`config.mk`:
```
export PLATFORM = asap7
export DESIGN_NAME = div_seq
export DESIGN_NICKNAME = d
export VERILOG_FILES = /design/src/rtl/div_seq.sv
export SDC_FILE = /design/constraint.sdc
export NUM_CORES = 1
export LEC_CHECK = 0
export BUFFER_PORTS_ARGS = -buffer_cell BUFx3_ASAP7_75t_R
export CORE_UTILIZATION = 40
export CORNER = BC
export DETAILED_ROUTE_END_ITERATION = 12
export PLACE_DENSITY = 0.6
export SYNTH_ARGS = -nofsm -noshare
export SYNTH_HDL_FRONTEND = slang
export SYNTH_SLANG_ARGS = --single-unit
```
`constraint.sdc`:
```
# times in ps, capacitances in fF
create_clock -name Clk -period 620 [get_ports Clk]
set_clock_uncertainty 15 [all_clocks]
set_input_delay 124 -clock Clk [delete_from_list [all_inputs] [get_ports Clk]]
set_output_delay 124 -clock Clk [all_outputs]
set_load 5 [all_outputs]
```
`src/rtl/div_seq.sv`:
```
// div_seq: sequential restoring divider, one quotient bit per clock.
//
// Computes the unsigned quotient and remainder of A / B using the same
// Init/Done handshake as the sequential multiplier. A divisor of zero is
// flagged at once and never iterated.
//
// Ports:
//   Clk      rising-edge clock
//   Rst      asynchronous, active-high reset
//   Init     start request, sampled on rising Clk (ignored while Busy)
//   A, B     dividend and divisor, unsigned, latched on the start edge
//   Quot     registered quotient (all ones on divide by zero)
//   Rem      registered remainder (A on divide by zero)
//   Sal      {Rem, Quot}
//   DivZero  last operation had B == 0
//   Busy     iterating
//   Done     result valid, level until the next start
module div_seq #(
  parameter int WIDTH = 4
) (
  input  logic               Clk,
  input  logic               Rst,
  input  logic               Init,
  input  logic [WIDTH-1:0]   A,
  input  logic [WIDTH-1:0]   B,
  output logic [WIDTH-1:0]   Quot,
  output logic [WIDTH-1:0]   Rem,
  output logic [2*WIDTH-1:0] Sal,
  output logic               DivZero,
  output logic               Busy,
  output logic               Done
);

  localparam int CNT_W = $clog2(WIDTH + 1);
  localparam logic [CNT_W-1:0] CNT_INIT = CNT_W'(WIDTH);
  localparam logic [CNT_W-1:0] CNT_LAST = CNT_W'(1);

  typedef enum logic [1:0] {
    IDLE = 2'd0,
    CALC = 2'd1,
    FIN  = 2'd2
  } state_t;

  state_t state_q, state_d;

  logic [WIDTH:0]   r_q;      // partial remainder, one guard bit
  logic [WIDTH-1:0] q_q;      // dividend bits shifting out, quotient bits in
  logic [WIDTH-1:0] bq_q;     // divisor latched at start
  logic [CNT_W-1:0] cnt_q;

  logic [WIDTH+1:0] step;
  logic [WIDTH:0]   r_next;
  logic [WIDTH-1:0] q_next;

  // One restoring step: shift the next dividend bit into the partial
  // remainder and subtract the divisor if it fits. The remainder's guard bit
  // is always 0 (remainder < divisor), but it is kept in the compare so the
  // trial value is exact. Returns {new remainder, quotient bit}.
  function automatic logic [WIDTH+1:0] div_step(input logic [WIDTH:0]   r,
                                                input logic             qbit,
                                                input logic [WIDTH-1:0] d);
    logic [WIDTH+1:0] t;
    t = {r, qbit};
    if (t >= {2'b00, d})
      return {(WIDTH+1)'(t - {2'b00, d}), 1'b1};
    else
      return {t[WIDTH:0], 1'b0};
  endfunction

  assign step   = div_step(r_q, q_q[WIDTH-1], bq_q);
  assign r_next = step[WIDTH+1:1];
  assign q_next = {q_q[WIDTH-2:0], step[0]};

  assign Sal = {Rem, Quot};

  always_ff @(posedge Clk or posedge Rst) begin
    if (Rst) state_q <= IDLE;
    else     state_q <= state_d;
  end

  always_comb begin
    state_d = state_q;
    Busy    = 1'b0;
    Done    = 1'b0;
    case (state_q)
      IDLE: begin
        if (Init) state_d = (B == '0) ? FIN : CALC;
      end
      CALC: begin
        Busy = 1'b1;
        if (cnt_q == CNT_LAST) state_d = FIN;
      end
      FIN: begin
        Done = 1'b1;
        if (Init) state_d = (B == '0) ? FIN : CALC;
      end
      default: state_d = IDLE;
    endcase
  end

  always_ff @(posedge Clk or posedge Rst) begin
    if (Rst) begin
      r_q     <= '0;
      q_q     <= '0;
      bq_q    <= '0;
      cnt_q   <= '0;
      Quot    <= '0;
      Rem     <= '0;
      DivZero <= 1'b0;
    end else if (state_q == CALC) begin
      r_q   <= r_next;
      q_q   <= q_next;
      cnt_q <= cnt_q - CNT_LAST;
      if (cnt_q == CNT_LAST) begin
        Quot <= q_next;
        Rem  <= r_next[WIDTH-1:0];
      end
    end else if (Init) begin
      if (B == '0) begin
        Quot    <= '1;
        Rem     <= A;
        DivZero <= 1'b1;
      end else begin
        r_q     <= '0;
        q_q     <= A;
        bq_q    <= B;
        cnt_q   <= CNT_INIT;
        DivZero <= 1'b0;
      end
    end
  end

endmodule

```
=== After elaboration in Yosys (flattened, before gate mapping) ===
Cells that the tools add are included.

* Register bits after elaboration: 27
* Input bits: 11
* Word-level logic and storage cells: 54

* Add/subtract/negate cells: 2
* Magnitude comparators: 1
* Equality and inequality tests: 6
* Muxes and demuxes: 25
* Bitwise gates (word level): 2
* Reductions and logical operators: 10

{| class="wikitable"
|+ Operator list
! cell !! count
|-
| 2-to-1 mux 4 bit || 11
|-
| 2-to-1 mux 5 bit || 3
|-
| 2-to-1 mux 3 bit || 3
|-
| >= comparator 6 x 4 -> 1 bit || 1
|-
| 2-to-1 mux 2 bit || 3
|-
| 2-to-1 mux 6 bit || 1
|-
| AND reduction 2 bit || 3
|-
| AND reduction 3 bit || 2
|-
| subtractor 5 x 4 -> 5 bit || 1
|-
| zero test 4 bit || 1
|-
| inequality test 2 x 1 -> 1 bit (second input constant) || 2
|-
| one-hot mux 2 bit (2 select lines) || 1
|-
| nonzero test 2 bit || 2
|-
| equality test 3 x 1 -> 1 bit (second input constant) || 1
|-
| 2-to-1 mux 1 bit || 3
|-
| subtractor 3 x 1 -> 3 bit (second input constant) || 1
|-
| equality test 2 x 1 -> 1 bit (second input constant) || 1
|-
| equality test 2 bit (second input constant) || 1
|-
| zero test 2 bit || 1
|-
| inequality test 2 bit (second input constant) || 1
|-
| NOT 1 bit || 2
|-
| OR reduction 2 bit || 1
|}

=== Depth between registers and ports, before layout ===
* Depth in word-level cells: 4
* Gate-level depth with buffers: 8
* Depth with buffers taken out: 8

=== Least setup slack after synthesis ===
No wires, ideal clock.

* Kind: flip-flop to output port
* From: register state_q[0]
* To: output port Busy
* Data arrival time: 125.7 ps
* Data required time: 481.0 ps
* Slack: 355.3 ps
* Cell stages (with the launch flop): 5
* Buffers on the path: 1
* Cells stage by stage: DFFASRHQNx1 -> INVx2 -> NAND2x2 -> INVx2 -> BUFx3

* Word-level cells in the longest chain between the ends: 2

{| class="wikitable"
|+ RTL lines
! what !! RTL line !! text
|-
| start: declaration || 44 || <nowiki>state_t state_q, state_d;</nowiki>
|-
| start signal: assignment || 78 || <nowiki>else state_q <= state_d;</nowiki>
|-
| equality test 2 x 1 -> 1 bit || 85 || <nowiki>case (state_q)</nowiki>
|-
| 2-to-1 mux 1 bit || 85 ||
|-
| end: declaration || 30 || <nowiki>output logic Busy,</nowiki>
|}

Every way passes these cells.

=== Final worst setup path ===
Same ends and word-level chain as after synthesis.

==> results.cfg <==
[timing]
post-route-period-util_pct = 56.4
timing.fmax_mhz = 2860
fin_tns_setup_ps = 0
worst_slew_pin_slew_ps = 169
rsz0062_at_grt = no
setup_viol = 0
period_needed_ps = 350
setup_ws_ps = 270
maxSlewHeadroom_pct = 47.1
finalHoldViolCount = 0
hold_slack_ps = 24.1
drv_slew = 0

[pwr]
p_sw_mw = 0.212
p_int_mw = 0.246
seqPwrFrac_pct = 31.6
power_density_nw_per_um2 = 16100
ir_worst_vdd_mv = 2.19
power_frac_comb_pct = 62.1
p_leak_nw = 13.9
finalPower_mw = 0.458
p_clk_share_pct = 6.2
p_sw_share_pct = 46.3

[floorplanning]
placementRows = 28
ioPinCount = 30
die_w_microns = 9.72
start_util_pct = 41.1
core_sq_um = 58.0
fp.dieArea_sq_um = 94.4
die_y_microns = 9.72

[drt]
first_pass_iters = 3
drt_iter0_markers = 20
drc = 0
routed_wl_microns = 456
vias = 1682
wl_per_cell_microns = 1.68
avgViaCountPerCell = 6.18
postRouteAntennaNets = 0

[final_layout]
regArea_sq_um = 10.2
final_area_sq_um = 28.4
layout-drive-gt1-share_pct = 31.9
num_antenna_cells = 0
stdcell_count = 272
synthToLayoutAreaGrowth_pct = 19.5
fillers = 325
fin_util_pct = 49.1
multi_input_area_sq_um = 11.3
fin_nets = 229

[clock_network]
clockBufferDepth = 2
htreeDepth = 1
clk_latency_ps = 39
cts_sinks = 27
cts_resized = 0
clk_pin_slew_ps = 36
cts_setup_buffers = 0
cts_hold_buf = 0
root_buffer = BUFx2
cts_tree = built
cts_buffers = 3

[worst_setup_path]
crit_arrival_ps = 211
r2r-start = bq_q[0]
cpMostUsedCell = INVx2
critPathMaxStageDelay_ps = 60
path_delay_family = buffers and inverters
cp_max_fo = 19
path_buf_inv = 3
endpoint_kind = output pin
crit_required_ps = 481
cpMaxStageDelayCell = DFFASRHQNx1
worstSetupPathType = reg2out
path_cells = INVx2 > NAND2x2 > INVx2 > BUFx3
crit_path_start_kind = flip-flop
startpoint = state_q[0]

[place]
dp_slack_ps = 320
dpl.cell_count = 268
finalWeightedCongestion = 0.519
port_buffers = 29
dpl-instance-area_sq_um = 28.1
post-dp-hpwl_microns = 363

[logic_synthesis]
ys_top_cells_by_area = DFFASRHQNx1, INVx1, NAND2x1
synth_compound_area_share_pct = 26.8
synth_top_area_share_pct = 43.0
syn_inst = 169
synth_cell_types = 33
avgSynthCellArea_sq_um = 0.141
ys_seq_area_share_pct = 43.0
ys_ff_latch = 27
synth_comb_area_leader = compound AO/OA/AOI/OAI gates
ys_warn_count = 1
yosys.area_share.simple_pct = 17.1
synth_xor_area_share_pct = 2.02
synth_fa_ha_area_share_pct = 1.41
yosys.area.top_type = DFFASRHQNx1
syn-cell-area_sq_um = 23.8

[min_path]
hold_class = reg2reg
min_from = Rem[2]

[run_status]
status = finished, final reports clean

[global_route]
grt_max_degree = 28
grt_pass1_wl_microns = 755
overflow = 0
grt_pass1_vias = 1581
gr-usage-all-layers_pct = 6.14

[run]
maxCapViolations = 0
==> flip-flops by register name, summed over array words and instances, names as in the netlist <==
signal,count
r_q,5
cnt_q,3
Rem,4
state_q,2
DivZero,1
bq_q,4
Quot,4
q_q,4
==> cells by family (layout without fill, tap and decap cells) <==
group	count (synthesis)	after routing
xor gates and xnor gates	3	3
AOI/OAI and AO/OA	53	53
and+or+nand+nor	43	43
other	1	27
DFF	27	27
adders and majority gates	2	2
buffers and inverters	40	61
==> area by class of cell <==
cell class	count	share of cell area [%]
flip-flops and latches	27	36.0
multi-input cells	101	39.6
repair buffers	29	8.92
well taps	56	5.74
tie cells	27	4.15
inverters	28	4.51
clock buffers	3	0.769
clock inverters	1	0.308
==> per-layer routing <==
layer	up-vias	wire length (microns)	GRT usage [%]	part of all wire (%)
M5	0	8	1.67	1.8
M1	637	-	-	-
M6	0	0	0	0
M7	-	0	0	0
M3	80	231	12.1	51
M2	954	188	14.6	41
M4	11	28	1.48	6.1
==> cell usage after synthesis <==
| master | n |
|---|---|
| AND4x1 | 1 |
| MAJx2 | 1 |
| AND5x2 | 1 |
| INVx2 | 2 |
| OR2x2 | 1 |
| AOI211x1 | 2 |
| OR4x1 | 2 |
| NAND2x1 | 11 |
| OA31x2 | 2 |
| INVx3 | 1 |
| BUFx6f | 1 |
| FAx1 | 1 |
| BUFx2 | 9 |
| TIEHIx1 | 1 |
| DFFASRHQNx1 | 27 |
| AOI22x1 | 6 |
| AO211x2 | 1 |
| BUFx3 | 2 |
| OA211x2 | 6 |
| OA21x2 | 9 |
| XOR2x2 | 1 |
| NOR2x1 | 1 |
| XNOR2x2 | 2 |
| NAND2x2 | 1 |
| OR3x1 | 10 |
| AOI21x1 | 7 |
| AO21x1 | 10 |
| AO32x1 | 4 |
| OAI21x1 | 5 |
| AO22x1 | 1 |
| AND3x1 | 7 |
| AND2x2 | 8 |
| INVx1 | 25 |
==> final timing paths <==
path	cells after the start	slack, ps	endpoint
max in group asynchronous	2	454	bq_q[1]
worst max register to register	8	384	Rem[3]
worst min register to register	1	24	Rem[2]
min in group asynchronous	2	106	Quot[2]
worst max-delay path	4	270	Busy
worst min-delay path	1	24	Rem[2]
==> power groups by stage <==
stage	Clock [mW]	Combinational (mW)	Sequential, mW
global placement	0	0.283	0.146
detailed placement	0	0.286	0.147
floorplan	0	0.249	0.141
finish	0.0286	0.285	0.145
CTS	0.0300	0.286	0.145
global route	0.0314	0.297	0.147
==> cells in the final DEF, fill, tap and decap left out <==
cell type	count
MAJx2	1
AOI21x1	7
NOR2x1	1
AO32x1	4
OA21x2	9
NAND2x2	1
OAI21x1	5
AOI22x1	6
BUFx2	3
AND3x1	7
INVx4	1
OR2x2	1
OA211x2	6
BUFx3	29
AND2x2	8
AO22x1	1
OR4x1	2
DFFASRHQNx1	27
AND4x1	1
OA31x2	2
AND5x2	1
TIEHIx1	27
INVx1	25
NAND2x1	11
FAx1	1
AOI211x1	2
OR3x1	10
AO211x2	1
INVx2	2
INVx3	1
XOR2x2	1
XNOR2x2	2
AO21x1	10
Power figures use the tool's default switching activity.
